[config.mk]
export PLATFORM = ihp-sg13g2
export DESIGN_NAME = memory_request_arbiter
export DESIGN_NICKNAME = d
export VERILOG_FILES = /design/src/rtl/memory_request_arbiter.sv
export SDC_FILE = /design/constraint.sdc
export NUM_CORES = 1
export LEC_CHECK = 0
export ABC_AREA = 1
export BUFFER_PORTS_ARGS = -buffer_cell sg13g2_buf_2
export CORE_AREA = 20 20 176 179
export CTS_CLUSTER_SIZE = 7
export DETAILED_ROUTE_END_ITERATION = 12
export DIE_AREA = 0 0 196 199
export HOLD_SLACK_MARGIN = 0.06
export PLACE_DENSITY_LB_ADDON = 0.08
export SETUP_SLACK_MARGIN = 0.3
export SLEW_MARGIN = 20
export SYNTH_ARGS = -nofsm -noshare
export SYNTH_HDL_FRONTEND = slang
export SYNTH_SLANG_ARGS = --single-unit
[constraint.sdc]
create_clock -name clk -period 6.45 [get_ports clk]
set_input_delay 1.29 -clock clk [delete_from_list [all_inputs] [get_ports clk]]
set_output_delay 1.29 -clock clk [all_outputs]
set_load 0.02 [all_outputs]
[src/rtl/memory_request_arbiter.sv]
// Round-robin / strict-priority arbiter in front of the in-order memory latency injector.
// Tracks per-port outstanding requests and routes in-order responses back through an order FIFO.
module memory_request_arbiter #(
    parameter int NUM_PORTS   = 4,
    parameter int PORT_W      = 2,
    parameter int SIZE_WIDTH  = 16,
    parameter int ORDER_DEPTH = 8,
    parameter int OUT_W       = 4
) (
    input  logic                            clk,
    input  logic                            reset_n,
    input  logic [NUM_PORTS-1:0]            up_req_valid,
    input  logic [NUM_PORTS-1:0]            up_req_is_dram,
    input  logic [NUM_PORTS*SIZE_WIDTH-1:0] up_req_size_bytes,
    output logic [NUM_PORTS-1:0]            up_req_ready,
    output logic [NUM_PORTS-1:0]            up_resp_valid,
    output logic [SIZE_WIDTH-1:0]           up_resp_size_bytes,
    output logic                            mem_req_valid,
    output logic                            mem_req_is_dram,
    output logic [SIZE_WIDTH-1:0]           mem_req_size_bytes,
    input  logic                            mem_req_ready,
    input  logic                            mem_resp_valid,
    input  logic [SIZE_WIDTH-1:0]           mem_resp_size_bytes,
    input  logic                            cfg_enable,
    input  logic                            cfg_prio_en,
    input  logic [PORT_W-1:0]               cfg_prio_port,
    input  logic [OUT_W-1:0]                cfg_max_outstanding,
    output logic [31:0]                     grant_count,
    output logic [31:0]                     order_full_stall_cycles,
    output logic [$clog2(ORDER_DEPTH):0]    outstanding_total,
    output logic                            err_resp_underflow
);
    localparam int AW    = $clog2(ORDER_DEPTH);
    localparam int OCC_W = AW + 1;

    // Handshakes: a transfer happens on a cycle where valid && ready are both high;
    // valid never waits for ready, and a staged mem_req holds all fields until accepted.

    logic [PORT_W-1:0]    rr_ptr;
    logic [PORT_W-1:0]    staged_port;
    logic [OUT_W-1:0]     out_cnt [NUM_PORTS];
    logic [PORT_W-1:0]    fifo_mem [ORDER_DEPTH];
    logic [AW-1:0]        wr_ptr;
    logic [AW-1:0]        rd_ptr;
    logic [OCC_W-1:0]     occ;
    logic                 slot_free;
    logic                 fifo_ok;
    logic                 push;
    logic                 pop;
    logic                 prio_hit;
    logic                 any_grant;
    logic                 stall_cond;
    logic [NUM_PORTS-1:0] cap_ok;
    logic [NUM_PORTS-1:0] eligible;
    logic [NUM_PORTS-1:0] grant;
    logic [PORT_W-1:0]    grant_idx;
    logic [PORT_W-1:0]    head;
    int                   rr_idx;

    assign slot_free = !mem_req_valid || mem_req_ready;
    // The staged request still needs a FIFO slot, so it is reserved ahead of any new grant.
    assign fifo_ok   = (OCC_W'(ORDER_DEPTH) - occ) > OCC_W'(mem_req_valid);
    assign push      = mem_req_valid && mem_req_ready;
    assign pop       = mem_resp_valid && (occ != '0);
    assign head      = fifo_mem[rd_ptr];

    always_comb begin
        for (int i = 0; i < NUM_PORTS; i++) begin
            cap_ok[i] = (cfg_max_outstanding == '0) || (out_cnt[i] < cfg_max_outstanding);
        end
        eligible   = up_req_valid & cap_ok & {NUM_PORTS{cfg_enable && slot_free && fifo_ok && reset_n}};
        stall_cond = cfg_enable && slot_free && !fifo_ok && (|(up_req_valid & cap_ok));
    end

    always_comb begin
        grant     = '0;
        grant_idx = '0;
        prio_hit  = 1'b0;
        any_grant = 1'b0;
        rr_idx    = 0;
        if (cfg_prio_en && (int'(cfg_prio_port) < NUM_PORTS) && eligible[cfg_prio_port]) begin
            prio_hit  = 1'b1;
            any_grant = 1'b1;
            grant_idx = cfg_prio_port;
        end else begin
            for (int k = 0; k < NUM_PORTS; k++) begin
                rr_idx = int'(rr_ptr) + k;
                if (rr_idx >= NUM_PORTS) rr_idx = rr_idx - NUM_PORTS;
                if (!any_grant && eligible[rr_idx]) begin
                    any_grant = 1'b1;
                    grant_idx = PORT_W'(rr_idx);
                end
            end
        end
        if (any_grant) grant[grant_idx] = 1'b1;
    end

    assign up_req_ready      = grant;
    assign outstanding_total = occ;

    always_ff @(posedge clk or negedge reset_n) begin
        if (!reset_n) begin
            mem_req_valid           <= 1'b0;
            mem_req_is_dram         <= 1'b0;
            mem_req_size_bytes      <= '0;
            staged_port             <= '0;
            rr_ptr                  <= '0;
            grant_count             <= '0;
            order_full_stall_cycles <= '0;
        end else begin
            if (any_grant) begin
                mem_req_valid      <= 1'b1;
                mem_req_is_dram    <= up_req_is_dram[grant_idx];
                mem_req_size_bytes <= up_req_size_bytes[grant_idx*SIZE_WIDTH +: SIZE_WIDTH];
                staged_port        <= grant_idx;
                grant_count        <= grant_count + 32'd1;
                if (!prio_hit) begin
                    rr_ptr <= (grant_idx == PORT_W'(NUM_PORTS - 1)) ? '0 : grant_idx + 1'b1;
                end
            end else if (mem_req_ready) begin
                mem_req_valid <= 1'b0;
            end
            if (stall_cond) order_full_stall_cycles <= order_full_stall_cycles + 32'd1;
        end
    end

    always_ff @(posedge clk) begin
        if (push) fifo_mem[wr_ptr] <= staged_port;
    end

    always_ff @(posedge clk or negedge reset_n) begin
        if (!reset_n) begin
            wr_ptr             <= '0;
            rd_ptr             <= '0;
            occ                <= '0;
            up_resp_valid      <= '0;
            up_resp_size_bytes <= '0;
            err_resp_underflow <= 1'b0;
            for (int i = 0; i < NUM_PORTS; i++) out_cnt[i] <= '0;
        end else begin
            if (push) wr_ptr <= wr_ptr + 1'b1;
            if (pop)  rd_ptr <= rd_ptr + 1'b1;
            case ({push, pop})
                2'b10:   occ <= occ + 1'b1;
                2'b01:   occ <= occ - 1'b1;
                default: occ <= occ;
            endcase
            up_resp_valid <= '0;
            if (pop) begin
                up_resp_valid      <= NUM_PORTS'(1) << head;
                up_resp_size_bytes <= mem_resp_size_bytes;
            end
            if (mem_resp_valid && (occ == '0)) err_resp_underflow <= 1'b1;
            // A grant and a response to the same port cancel out.
            for (int i = 0; i < NUM_PORTS; i++) begin
                case ({grant[i], pop && (head == PORT_W'(i))})
                    2'b10:   out_cnt[i] <= out_cnt[i] + 1'b1;
                    2'b01:   out_cnt[i] <= out_cnt[i] - 1'b1;
                    default: out_cnt[i] <= out_cnt[i];
                endcase
            end
        end
    end
endmodule

# Yosys cells after proc, flatten, opt, wreduce, memory -nomap -nowiden
# Memories as Yosys holds them, arrays and structs flattened.
# Index checks and enable logic that the tools add are counted.
totals:
  latchBits: 0
  romBits: 0
  reg_bits: 133
  n_memories: 1
  ram_bits: 16
memory_table:
  columns: ["memory", "depth", "width", "read_ports", "rd_ports_with_merged_regs", "write_ports", "line_no", "text"]
  rows:
  - ["fifo_mem", 8, 2, 1, 0, 1, "42", "logic [PORT_W-1:0] fifo_mem [ORDER_DEPTH];"]
op_classes:
  bitwise_logic: 3
  n_mux: 52
  multipliers: 0
  n_div: 0
  eq_ne: 14
  n_shift: 2
  order_cmp: 16
  n_addsub: 23
  n_reduce_logical: 39
op_table:
  columns: ["cell", "count"]
  rows:
  - ["two-way mux 32 bit", 8]
  - ["< comparator 32 x 4 -> 1 bit (second input constant)", 4]
  - ["adder 32 x 1 -> 32 bit (second input constant)", 2]
  - ["indexed part select 64 x 7 -> 16 bit", 1]
  - ["case mux 4 bit (2 select lines)", 5]
  - ["two-way mux 1 bit", 24]
  - ["adder 4 x 1 -> 4 bit (second input constant)", 5]
  - ["subtractor 4 x 1 -> 4 bit (second input constant)", 5]
  - ["logical AND 1 bit", 17]
  - ["equality test 2 bit (second input constant)", 8]
  - ["< comparator 4 bit", 4]
  - ["binary-select mux 1 bit (select 2 bit)", 6]
  - ["equality test 2 x 1 -> 1 bit (second input constant)", 6]
  - ["two-way mux 2 bit", 6]
  - ["nonzero test 2 bit", 6]
  - ["subtractor 3 x 3 -> 4 bit (second input constant)", 3]
  - ["greater-or-equal comparator 3 bit (second input constant)", 3]
  - ["bitwise AND 4 bit", 2]
  - ["zero test 4 bit", 2]
  - ["two-way mux 4 bit", 2]
  - ["adder 2 x 2 -> 3 bit (second input constant)", 2]
  - ["adder 3 x 1 -> 3 bit (second input constant)", 2]
  - ["< comparator 2 x 3 -> 1 bit (second input constant)", 2]
  - ["zero test 1 bit", 5]
  - ["other kinds (15)", 19]

# Logic depth before layout (Yosys ltp)
# Gate-level depths: netlist of run 1.
depth:
  ltp_word: 34
  depth_mapped: 26
  ltp_nobuf: 26

# Worst setup path after synthesis of run 1
# Ideal clock, no wire load.
synth_timing:
  path_kind: "input to output"
  startpoint: "input port cfg_max_outstanding[1]"
  endpoint: "output port up_req_ready[2]"
  setup_slack_ns: 2.513
  path_stages: 14
  arrival_time_ns: 2.647
  required_time_ns: 5.160
  path_buffers: 4
  path_cell_list: "buf_4 > nor4_2 > a21oi_1 > nand2_1 > nand3_1 > and2_1 > o21ai_1 > nand3_1 > buf_1 > nor2_1 > a21oi_2 > nor2_1 > buf_2 > buf_2"
synth_via:
  elab_chain_len: 26
  word_cells_on_any_way: 51
synth_rtl:
  columns: ["element", "line_no", "text"]
  rows:
  - ["from (decl)", "27", "input logic [OUT_W-1:0] cfg_max_outstanding,"]
  - ["< comparator 4 bit or zero test 4 bit (tied branches)", "69", "cap_ok[i] = (cfg_max_outstanding == '0) || (out_cnt[i] < cfg_max_outstanding);"]
  - ["logical OR 1 bit", "69", null]
  - ["bitwise AND 4 bit * (2 in a row)", "71", "eligible = up_req_valid & cap_ok & {NUM_PORTS{cfg_enable && slot_free && fifo_ok && reset_n}};"]
  - ["binary-select mux 1 bit (select 2 bit)", "89", "if (!any_grant && eligible[rr_idx]) begin"]
  - ["two-way mux 1 bit (not written as such) (2 in a row)", "89", null]
  - ["two-way mux 1 bit", "89", null]
  - ["two-way mux 1 bit", "81", "if (cfg_prio_en && (int'(cfg_prio_port) < NUM_PORTS) && eligible[cfg_prio_port]) begin"]
  - ["zero test 1 bit", "89", null]
  - ["(+8 left out)", null, null]
  - ["logical AND 1 bit", "89", null]
  - ["two-way mux 2 bit", "89", null]
  - ["two-way mux 2 bit", "81", null]
  - ["< comparator 2 x 3 -> 1 bit (not written as such) or greater-or-equal comparator 2 x 1 -> 1 bit (tied branches)", "95", "if (any_grant) grant[grant_idx] = 1'b1;"]
  - ["logical AND 1 bit (not written as such)", "95", null]
  - ["two-way mux 1 bit (not written as such)", "95", null]
  - ["demux 1 bit (select 2 bit)", "95", null]
  - ["two-way mux 4 bit *", "95", null]
  - ["to (decl)", "15", "output logic [NUM_PORTS-1:0] up_req_ready,"]
# Mark *: on every way between the ends. The rest lies on a longest branch, timed or not. The select of a mux whose other input is x is not followed.

# Worst setup path in the final report of run 1
# Ends and elaborated chain as after synthesis.

==> reports/metrics.csv, run 1 <==
metric,value,unit
IO Port Bufs,210,
Yosys top cell by area,dfrbpq_1,
die height,199,µm
drt drc,0,
share of layout cells above drive strength 1,0.2590,
drt initial violations,286,
initial core utilization,0.5833,
Yosys top cell area share,0.5192,
drt total wl,30300,µm
fillers,1086,
Worst Tran Pin Value,338.7,ps
tapcell count,0,
total grt overflow,0,
DR WL/cell,25.98,µm
most common cell in the netlist,dfrbpq_1,
vias per cell,5.777,
CP max stage delay,300,ps
"Data required, critical path",5160,ps
pins over their fanout limit,1,
Post-synth top flop,dfrbpq_1,
final setup vio count,0,
Root Buffer,buf_8,
die area,0.03900,mm²
Mapped Area,0.01406,mm²
DRT Pass-1 Iters,4,
"Seq/Total Area, Yosys",0.5192,
via count,6736,
number of CTS-inserted buffers,49,
GPL Wtd Cong,0.6253,
clock skew,6.939,ps
Max-Cap Viols,0,
Final nets,1257,
RSZ-0062 raised after global routing,false,
initial antenna violation count,0,
syn avg cell area,16.27,µm²
CP max stage cell,nor2_1,
setup bufs post-CTS,0,
global-route wire length before repair,46340,µm
startpoint class of the critical path,input pin,
Rel. slew slack,0.8649,
ranking of synthesized cells by area,"dfrbpq_1 (52%), xnor2_1 (7.1%), nand2_1 (7.1%)",
Area Growth Syn to Fin,25.98,%
CTS max path bufs,3,
YS warnings,1,
hold buffer count at cts,0,
Antenna Nets Post-Route,0,
clk sinks,149,
num rows,41,
Fin. Hold Viols,0,
die width,196,µm
CTS tree,done,
crit path max fanout,8,
status,"complete, but fails checks",
core box area,0.02410,mm²
violated checks,max-fanout violations,
Final period util,0.6890,
Final HPWL DP,24220,µm
vias in the first global route,6836,
register bit total from synthesis,149,
most frequent CP cell,nor2_1,
critical path's top delay family,simple AND/OR/NAND/NOR gates,
Crit Path Category,input pin to primary output,
Total Negative Setup Slacks,0,ps
Mapped Cells,864,
GR Util All Layers,0.1029,
Ant. Diodes,0,
power per cell area,213.8,mW/mm²
hold crit path type,register to register,
clk slew on worst S/H paths,30,ps
Top Ports,211,
pin count of the biggest net entering global routing,17,
post-CTS sizing,0,
number of buffers and inverters on the critical path,3,
Synth cell types,33,
Leak,521.8,nW
fmax,0.2250,GHz
peak supply drop,3.271,mV
design area,0.01771,mm²
Synth top cells by count,"dfrbpq_1 (149), nand2_1 (137), inv_1 (93)",
Arrival @ worst endpoint,3150,ps
max-slew violation count,0,
insertion delay to the later sink of the worst-skew pair,370,ps
crit-path cells,"buf_2, buf_1, nor2_1, o21ai_1, nand2_1, nand2_1, nand3_1, and2_1, o21ai_1, nand3_1, nor2_1, a21oi_2, nor2_1, buf_2",
element type at the critical path end,primary output,
fin crit period,4444,ps
dpl cell area,0.01615,mm²
CTS H-tree lvls,5,
==> worst reg2reg max path: cells and delay by family, from the launching register on <==
| family | cells | stage delay, ps |
|---|---|---|
| buffers and inverters | 2 | 370 |
| AOI/OAI and AO/OA | 1 | 110 |
| xor gates and xnor gates | 1 | 140 |
| and+or+nand+nor | 13 | 1690 |
| DFF | 1 | 280 |
==> kinds of logic after synthesis <==
group	share of synthesized area
other	0.0005162
xor gates and xnor gates	0.08466
muxes	0.02194
buffers and inverters	0.05395
AOI/OAI and AO/OA	0.1003
DFF	0.5192
and+or+nand+nor	0.2194
==> cell usage in the layout (no fill, tap or decap), drive strengths merged <==
cell      n
nand4    20
a221oi   17
xor2     13
buf     301
and2      2
nor2b    34
and3      4
xnor2    69
inv     107
a21o      2
nor2     57
nand2b   16
nand3    44
dfrbpq  149
mux2     17
a21oi    44
nand2   155
a22oi    27
o21ai    48
nor4      6
nand3b    4
tiehi    16
nor3     14
==> cell type report <==
class | instances | area, µm² | share of cell area
Clock buffer | 49 | 1504 | 0.08492
Clock inverter | 11 | 59.88 | 0.003380
Inverter | 96 | 528.0 | 0.02981
Multi-Input combinational cell | 593 | 5995 | 0.3385
Sequential cell | 149 | 7299 | 0.4121
Tie cell | 16 | 116.1 | 0.006556
Timing Repair Buffer | 252 | 2210 | 0.1248
==> power by group <==
part / total [W] / internal, W / switching (W)
clock: 0.00106 / 0.000739 / 0.000321
sequential: 0.00172 / 0.00160 / 0.000124
combinational: 0.00100 / 0.000385 / 0.000617
==> metrics by stage <==
step / hold slack (ps) / setup slack, ps / util / instances / total power (W)
CTS: 285.5 / 1997 / 0.7349 / 1166 / 0.003800
floorplan: 265.7 / 2513 / - / 879 / 0.002397
finish: 284.8 / 2006 / 0.7349 / 1166 / 0.003787
global route: 304.6 / 1763 / 0.7349 / 1166 / 0.003969
global placement: 271.1 / 2124 / 0.6700 / 1106 / 0.002704
detailed placement: 277.8 / 2000 / 0.6700 / 1106 / 0.002733
==> flip-flops by register name, summed over array words and instances, names as in the netlist, 4 cells and up <==
register and count:
grant_count 32, order_full_stall_cycles 32, fifo_mem 16, mem_req_size_bytes 16
out_cnt 16, up_resp_size_bytes 16, outstanding_total 4, up_resp_valid 4
==> per-layer routing <==
metal / vias to the layer above / wire (µm) / share of wire / track usage
Metal1: 3563 / - / - / -
Metal2: 3057 / 15640 / 0.52 / 0.2528
Metal3: 114 / 13840 / 0.46 / 0.1674
Metal4: 2 / 800 / 0.026 / 0.001957
Metal5: - / 20 / 0.00066 / 0
==> final timing paths <==
kind,start,to,slack (ps),depth (start not counted)
min reg2reg,err_resp_underflow,err_resp_underflow,280,1
max,cfg_max_outstanding[1],up_req_ready[2],2010,14
max in group asynchronous,reset_n,up_resp_size_bytes[15],4080,6
min,err_resp_underflow,err_resp_underflow,280,1
min in group asynchronous,reset_n,grant_count[9],1140,1
max reg2reg,outstanding_total[0],grant_count[21],3720,17
No activity file was read; power rests on OpenSTA's default activity.
==> inputs of run 2 (changes only) <==
--- a/config.mk
+++ b/config.mk
@@ -7,10 +7,10 @@
 export LEC_CHECK = 0
 export ABC_AREA = 1
 export BUFFER_PORTS_ARGS = -buffer_cell sg13g2_buf_2
-export CORE_AREA = 20 20 176 179
+export CORE_AREA = 20 20 191 194
 export CTS_CLUSTER_SIZE = 7
 export DETAILED_ROUTE_END_ITERATION = 12
-export DIE_AREA = 0 0 196 199
+export DIE_AREA = 0 0 211 214
 export HOLD_SLACK_MARGIN = 0.06
 export PLACE_DENSITY_LB_ADDON = 0.08
 export SETUP_SLACK_MARGIN = 0.3
==> constraint.sdc (replaced) <==
create_clock -name clk -period 3.8 [get_ports clk]
set_input_delay 0.76 -clock clk [delete_from_list [all_inputs] [get_ports clk]]
set_output_delay 0.76 -clock clk [all_outputs]
set_load 0.02 [all_outputs]
==> run 2 against run 1 <==
The flow still finishes with violations (max-fanout violations). Die area increased by 16%. Worst setup slack got worse by 1500 ps. Clock skew increased by 0.57 ps. Clock power increased by 69%. Combinational power increased by 68%. Sequential power increased by 70%. Largest cell class unchanged. Largest power group unchanged.
==> reports/metrics.csv, run 2 (synthesis results as in run 1) <==
metric,value,unit,change
Crit Path Category,input pin to primary output,,unchanged
"commonest non-fill, non-tap cell in the layout",buf_2,,unchanged
Leak,825.0,nW,was 521.8 nW
fin crit period,3271,ps,
core box area,0.02899,mm²,was 0.02410 mm²
crit-path cells,"buf_2, buf_1, nor2_1, o21ai_1, nand2_1, nand2_1, nand3_1, and2_1, o21ai_1, nand3_1, buf_1, a21oi_2, nand3_1, inv_2, buf_2",,"was buf_2, buf_1, nor2_1, o21ai_1, nand2_1, nand2_1, nand3_1, and2_1, o21ai_1, nand3_1, nor2_1, a21oi_2, nor2_1, buf_2"
status,"complete, but fails checks",,unchanged
Area Growth Syn to Fin,26.22,%,was 25.98%
number of buffers and inverters on the critical path,5,,was 3
num rows,45,,was 41
hold crit path type,register to register,,unchanged
initial core utilization,0.4851,,was 0.5833
DR WL/cell,25.19,µm,was 25.98 µm
clock share of power,0.280,,about the same
global-route wire length before repair,45500,µm,"was 46,340 µm"
Max-Cap Viols,0,,unchanged
DRT Pass-1 Iters,4,,unchanged
pin count of the biggest net entering global routing,17,,unchanged
clk slew on worst S/H paths,20,ps,was 30 ps
"Data required, critical path",3040,ps,was 5160 ps
die height,214,µm,was 199 µm
CTS tree,done,,unchanged
pins over their fanout limit,1,,unchanged
Worst Tran Pin Value,322.3,ps,was 338.7 ps
critical path's top delay family,simple AND/OR/NAND/NOR gates,,unchanged
Fin. Hold Viols,0,,unchanged
"commonest cells after routing, fill and taps aside","buf_2 (210), dfrbpq_1 (149), nand2_1 (137)",,unchanged
initial antenna violation count,0,,unchanged
IO Port Bufs,210,,unchanged
GR Util All Layers,0.08684,,was 0.1029
die width,211,µm,was 196 µm
Reg power frac,0.458,,was 0.455
Levels on crit path,15,,was 14
share of layout cells above drive strength 1,0.2598,,was 0.2590
drt total wl,29470,µm,"was 30,300 µm"
tapcell count,0,,unchanged
fmax,0.3057,GHz,
largest registers,"grant_count: 32 flops, order_full_stall_cycles: 32 flops",,unchanged
Antenna Nets Post-Route,0,,unchanged
GPL Wtd Cong,0.6204,,was 0.6253
most frequent CP cell,nand3_1,,was nor2_1
Total Negative Setup Slacks,0,ps,unchanged
CTS max path bufs,3,,unchanged
drt initial violations,226,,was 286
total grt overflow,0,,unchanged
clk sinks,149,,unchanged
number of CTS-inserted buffers,49,,unchanged
Switching Fraction,0.2760,,was 0.2803
Util after Layout,0.6123,,was 0.7349
Final HPWL DP,23290,µm,"was 24,220 µm"
max-slew violation count,0,,unchanged
element type at the critical path end,primary output,,unchanged
Ant. Diodes,0,,unchanged
worst hold stages,1,,unchanged
CTS H-tree lvls,5,,unchanged
clock skew,7.508,ps,was 6.939 ps
drt drc,0,,unchanged
Final period util,0.8608,,
die area,0.04515,mm²,was 0.03900 mm²
RSZ-0062 raised after global routing,false,,unchanged
CP max stage cell,nand3_1,,was nor2_1
crit path max fanout,8,,unchanged
Arrival @ worst endpoint,2510,ps,was 3150 ps
Root Buffer,buf_8,,unchanged
P_sw,0.001764,W,was 0.001062 W
CP max stage delay,250,ps,was 300 ps
peak supply drop,6.670,mV,was 3.271 mV
insertion delay to the later sink of the worst-skew pair,370,ps,about the same
final setup vio count,0,,unchanged
Top Ports,211,,unchanged
Worst R2R Path Depth,17,,unchanged
Rel. slew slack,0.8715,,was 0.8649
vias in the first global route,6932,,"was 6,836"
power share of the combinational group,0.263,,was 0.265
via count,6613,,"was 6,736"
Internal,0.004628,W,was 0.002725 W
vias per cell,5.652,,was 5.777
Final nets,1261,,"was 1,257"
startpoint class of the critical path,input pin,,unchanged
violated checks,max-fanout violations,,unchanged
power per cell area,360.3,mW/mm²,was 213.8 mW/mm²
run 2: area by class of cell:
| cell class | instances | area [µm²] |
|---|---|---|
| Inverter | 96 | 529.8 |
| Timing Repair Buffer | 256 | 2239 |
| Multi-Input combinational cell | 593 | 5998 |
| Tie cell | 16 | 116.1 |
| Sequential cell | 149 | 7299 |
| Clock buffer | 49 | 1504 |
| Clock inverter | 11 | 59.88 |
| Fill cell | 1507 | 11240 |
run 2: worst paths after layout:
check                                       start               endpoint  slack [ps]
min in group asynchronous                 reset_n  mem_req_size_bytes[4]         660
hold / removal                 err_resp_underflow     err_resp_underflow         280
hold reg to reg                err_resp_underflow     err_resp_underflow         280
setup reg to reg             outstanding_total[0]        grant_count[21]        1260
setup / recovery           cfg_max_outstanding[1]        up_req_ready[0]         530
max in group asynchronous                 reset_n         grant_count[4]        2110
run 2: power groups by stage:
| stage | registers (W) | clock network [W] | logic [W] |
|---|---|---|---|
| 6_report | 0.00293 | 0.00179 | 0.00168 |
| 5_1_grt | 0.00297 | 0.00189 | 0.00188 |
| 4_1_cts | 0.00293 | 0.00181 | 0.00168 |
| 3_5_place_dp | 0.00294 | 0 | 0.00168 |
| 3_3_place_gp | 0.00294 | 0 | 0.00166 |
| 2_1_floorplan | 0.00299 | 0 | 0.00108 |
run 2: per-layer routing:
metal | share of wire | up-vias | routed length, µm | GRT usage
Metal1 | - | 3560 | - | -
Metal2 | 0.46 | 2957 | 13630 | 0.1927
Metal3 | 0.51 | 96 | 15160 | 0.1581
Metal4 | 0.023 | 0 | 680 | 0
Metal5 | 0 | - | 0 | 0
run 2: what timing repair did:
item                                    CTS  global route
setup buffers                             0             2
hold buffers                              0             0
resized for setup                         0             2
endpoints found under the setup margin    0             3
run 2: through the flow:
step                total power, W  instances  hold WS (ps)  instance area [µm²]  worst slack [ps]
detailed placement        0.004615       1108         278.0                16160             463.4
finish                    0.006393       1170         279.5                17750             528.9
global placement          0.004600       1108         273.4                16160             539.9
global route              0.006732       1170         299.0                17750             326.4
CTS                       0.006422       1168         284.7                17730             454.5
floorplan                 0.004069        879         265.7                14170             923.1
==> inputs of run 3 (changes only) <==
--- a/config.mk
+++ b/config.mk
@@ -5,12 +5,11 @@
 export SDC_FILE = /design/constraint.sdc
 export NUM_CORES = 1
 export LEC_CHECK = 0
-export ABC_AREA = 1
 export BUFFER_PORTS_ARGS = -buffer_cell sg13g2_buf_2
-export CORE_AREA = 20 20 191 194
+export CORE_AREA = 20 20 189 192
 export CTS_CLUSTER_SIZE = 7
 export DETAILED_ROUTE_END_ITERATION = 12
-export DIE_AREA = 0 0 211 214
+export DIE_AREA = 0 0 209 212
 export HOLD_SLACK_MARGIN = 0.06
 export PLACE_DENSITY_LB_ADDON = 0.08
 export SETUP_SLACK_MARGIN = 0.3
==> run 3 against run 2 <==
The run still ends with max-fanout violations unresolved. Count of clock-buffer cells in the layout unchanged. Register-to-register slack got worse by 170 ps. Critical path type unchanged. First-iteration DRC count decreased by 16%. Sequential share of layout area increased by 1.1 points. Non-clock buffer count unchanged. Cell count decreased by 14%. Largest cell class unchanged. Worst setup slack improved by 80 ps. Clock skew decreased by 1.9 ps. Clock power about the same.
==> reports/metrics.csv, run 3 <==
metric,value,unit,change
status,"complete, but fails checks",,unchanged
violated checks,max-fanout violations,,unchanged
fraction of the mapped netlist area in simple logic gates,0.1856,,was 0.2194
tapcell count,0,,unchanged
FF-to-FF Start,outstanding_total[0],,unchanged
power per cell area,340.2,mW/mm²,was 360.3 mW/mm²
Final period util,0.8398,,was 0.8608
num rows,44,,was 45
"commonest cells after routing, fill and taps aside","buf_2 (210), dfrbpq_1 (149), mux2_1 (77)",,"was buf_2 (210), dfrbpq_1 (149), nand2_1 (137)"
peak supply drop,6.008,mV,was 6.670 mV
register bit total from synthesis,149,,unchanged
Area Growth Syn to Fin,25.31,%,was 26.22%
die height,212,µm,was 214 µm
CP startpoint,cfg_max_outstanding[3],,was cfg_max_outstanding[1]
share of layout cells above drive strength 1,0.2658,,was 0.2598
"setup slack, reg-to-reg",1090,ps,was 1260 ps
die area,0.04431,mm²,was 0.04515 mm²
mux share of post-synthesis cell area,0.1122,,was 0.02194
Top Ports,211,,unchanged
Worst R2R End,mem_req_size_bytes[12],,was grant_count[21]
clk slew on worst S/H paths,20,ps,about the same
drt initial violations,190,,was 226
core box area,0.02802,mm²,was 0.02899 mm²
largest family of logic cells by synthesized area,simple AND/OR/NAND/NOR gates,,unchanged
Ant. Diodes,0,,unchanged
DR WL/cell,29.36,µm,was 25.19 µm
Synth top cells by count,"dfrbpq_1 (149), mux2_1 (77), nor2_1 (67), xnor2_1 (67), nand2_1 (61)",,"was dfrbpq_1 (149), nand2_1 (137), inv_1 (93)"
largest registers,"grant_count: 32 flops, order_full_stall_cycles: 32 flops",,unchanged
hold buffer count at cts,0,,unchanged
Rel. slew slack,0.8293,,was 0.8715
global-route wire length before repair,45400,µm,"was 45,500 µm"
"Data required, critical path",3040,ps,about the same
crit path max fanout,8,,unchanged
area taken by multi-input logic gates,0.005957,mm²,was 0.005998 mm²
CTS tree,done,,unchanged
Max-Cap Viols,0,,unchanged
vias per cell,6.010,,was 5.652
CTS H-tree lvls,5,,unchanged
CP max stage cell,o21ai_1,,was nand3_1
ranking of synthesized cells by area,"dfrbpq_1 (53%), mux2_1 (10%), xnor2_1 (7.0%)",,"was dfrbpq_1 (52%), xnor2_1 (7.1%), nand2_1 (7.1%)"
Yosys top cell by area,dfrbpq_1,,unchanged
initial core utilization,0.4927,,was 0.4851
YS warnings,1,,unchanged
number of CTS-inserted buffers,49,,unchanged
GR Util All Layers,0.08891,,was 0.08684
Arrival @ worst endpoint,2430,ps,was 2510 ps
Crit Path Category,input pin to primary output,,unchanged
Worst Tran Pin Value,428.0,ps,was 322.3 ps
Hold EP,order_full_stall_cycles[31],,was err_resp_underflow
Mapped Area,0.01381,mm²,was 0.01406 mm²
via count,6082,,"was 6,613"
pins over their fanout limit,1,,unchanged
fillers,1427,,"was 1,507"
Metal4 wire len,729,µm,was 680 µm
Worst R2R Path Depth,15,,was 17
pin count of the biggest net entering global routing,17,,unchanged
CTS max path bufs,3,,unchanged
Final HPWL DP,23840,µm,"was 23,290 µm"
element type at the critical path end,primary output,,unchanged
crit-path cells,"buf_2, buf_1, nand2b_2, nand3_1, o21ai_1, a21o_1, o21ai_1, or4_1, o21ai_1, nand2_1, inv_1, buf_2",,"was buf_2, buf_1, nor2_1, o21ai_1, nand2_1, nand2_1, nand3_1, and2_1, o21ai_1, nand3_1, buf_1, a21oi_2, nand3_1, inv_2, buf_2"
Leak,788.0,nW,was 825.0 nW
most frequent CP cell,o21ai_1,,was nand3_1
die width,209,µm,was 211 µm
hold crit path type,register to register,,unchanged
RSZ-0062 raised after global routing,false,,unchanged
Post-synth top flop,dfrbpq_1,,unchanged
Mapped Cells,721,,was 864
Root Buffer,buf_8,,unchanged
Final nets,1103,,"was 1,261"
max-slew violation count,0,,unchanged
insertion delay to the later sink of the worst-skew pair,360,ps,was 370 ps
startpoint class of the critical path,input pin,,unchanged
vias in the first global route,6459,,"was 6,932"
CP max stage delay,250,ps,about the same
Yosys top cell area share,0.5287,,was 0.5192
Synth cell types,38,,was 33
Hold Crit Start,order_full_stall_cycles[31],,was err_resp_underflow
Metal2 wire length,15420,µm,"was 13,630 µm"
final setup vio count,0,,unchanged
fmax,0.3133,GHz,was 0.3057 GHz
"Seq/Total Area, Yosys",0.5287,,was 0.5192
IO Port Bufs,210,,unchanged
clk sinks,149,,unchanged
most common cell in the netlist,dfrbpq_1,,unchanged
Sequential cell area,0.007299,mm²,unchanged
syn avg cell area,19.15,µm²,was 16.27 µm²
"commonest non-fill, non-tap cell in the layout",buf_2,,unchanged
Antenna Nets Post-Route,0,,unchanged
drt total wl,29710,µm,"was 29,470 µm"
Compound-Gate Fraction of Synth Area,0.03769,,was 0.1003
initial antenna violation count,0,,unchanged
xor/xnor cell area share of the yosys netlist,0.09568,,was 0.08466
fin crit period,3191,ps,was 3271 ps
GPL Wtd Cong,0.6355,,was 0.6204
Fin. Hold Viols,0,,unchanged
Total Negative Setup Slacks,0,ps,unchanged
total grt overflow,0,,unchanged
clock skew,5.633,ps,was 7.508 ps
Metal3 routed WL,13560,µm,"was 15,160 µm"
worst hold stages,1,,unchanged
DRT Pass-1 Iters,4,,unchanged
Total Power,0.005885,W,was 0.006393 W
drt drc,0,,unchanged
## run 3: cell types whose count changed after synthesis, sizes merged, moves of 15 or more
cell,delta
and2,+19
o21ai,-30
inv,-73
a22oi,-17
buf,+15
nor2b,-22
nand2,-92
a21oi,-37
mux2,+60
## run 3: area by class of cell
type,instances,area share
Sequential cell,149,0.4219
Multi-Input combinational cell,508,0.3443
Timing Repair Buffer,256,0.1294
Clock buffer,49,0.08694
Inverter,23,0.007237
Tie cell,16,0.006712
Clock inverter,11,0.003461
## run 3: how the worst max path moves through the flow
stage	endpoint	slack [ps]	cells after the start
after CTS	up_req_ready[2]	470	12
final	up_req_ready[3]	610	12
after detailed placement	up_req_ready[2]	490	12
after global placement	up_req_ready[2]	590	12
after floorplan	up_req_ready[1]	970	10
after global routing	up_req_ready[2]	430	12
## run 3: logic make-up (layout without fill, tap and decap cells)
kind of cell	Yosys count	count (layout)
compound gates	48	48
simple gates	288	288
buf+inv	63	339
xor+xnor	91	91
flops	149	149
mux	81	81
other cells	1	16
## run 3: per-stage QoR
step	area (µm²)	utilization	hold WS, ps	setup slack (ps)	std cells
global placement	15730	0.5614	271.1	594.9	952
finish	17300	0.6174	281.3	608.7	1012
floorplan	13910	-	270.8	967.4	736
detailed placement	15730	0.5614	273.3	485.5	952
CTS	17300	0.6173	282.8	473.5	1012
global route	17300	0.6174	297.9	432.2	1012
## run 3: critical path: cells and delay by family
kind	cells	cell delay, ps
AO/OA/AOI/OAI	4	690
AND/OR/NAND/NOR	4	610
buffers and inverters	4	380
## run 3: repair_timing
item	CTS	global route
setup buffers	0	0
gates resized for setup	0	1
endpoints found under the setup margin	0	1
## run 3: where the power goes
group | internal, W | total (W) | switching, W
sequential | 0.00268 | 0.00290 | 0.000222
combinational | 0.000575 | 0.00119 | 0.000619
clock | 0.00125 | 0.00179 | 0.000538
total | 0.00451 | 0.00589 | 0.00138
## run 3: layer usage
metal   vias up  share of wire  GRT usage
Metal1     3143              -          -
Metal2     2812           0.52     0.2181
Metal3      127           0.46     0.1454
Metal4        0          0.025  0.0005037
Metal5        -              0          0
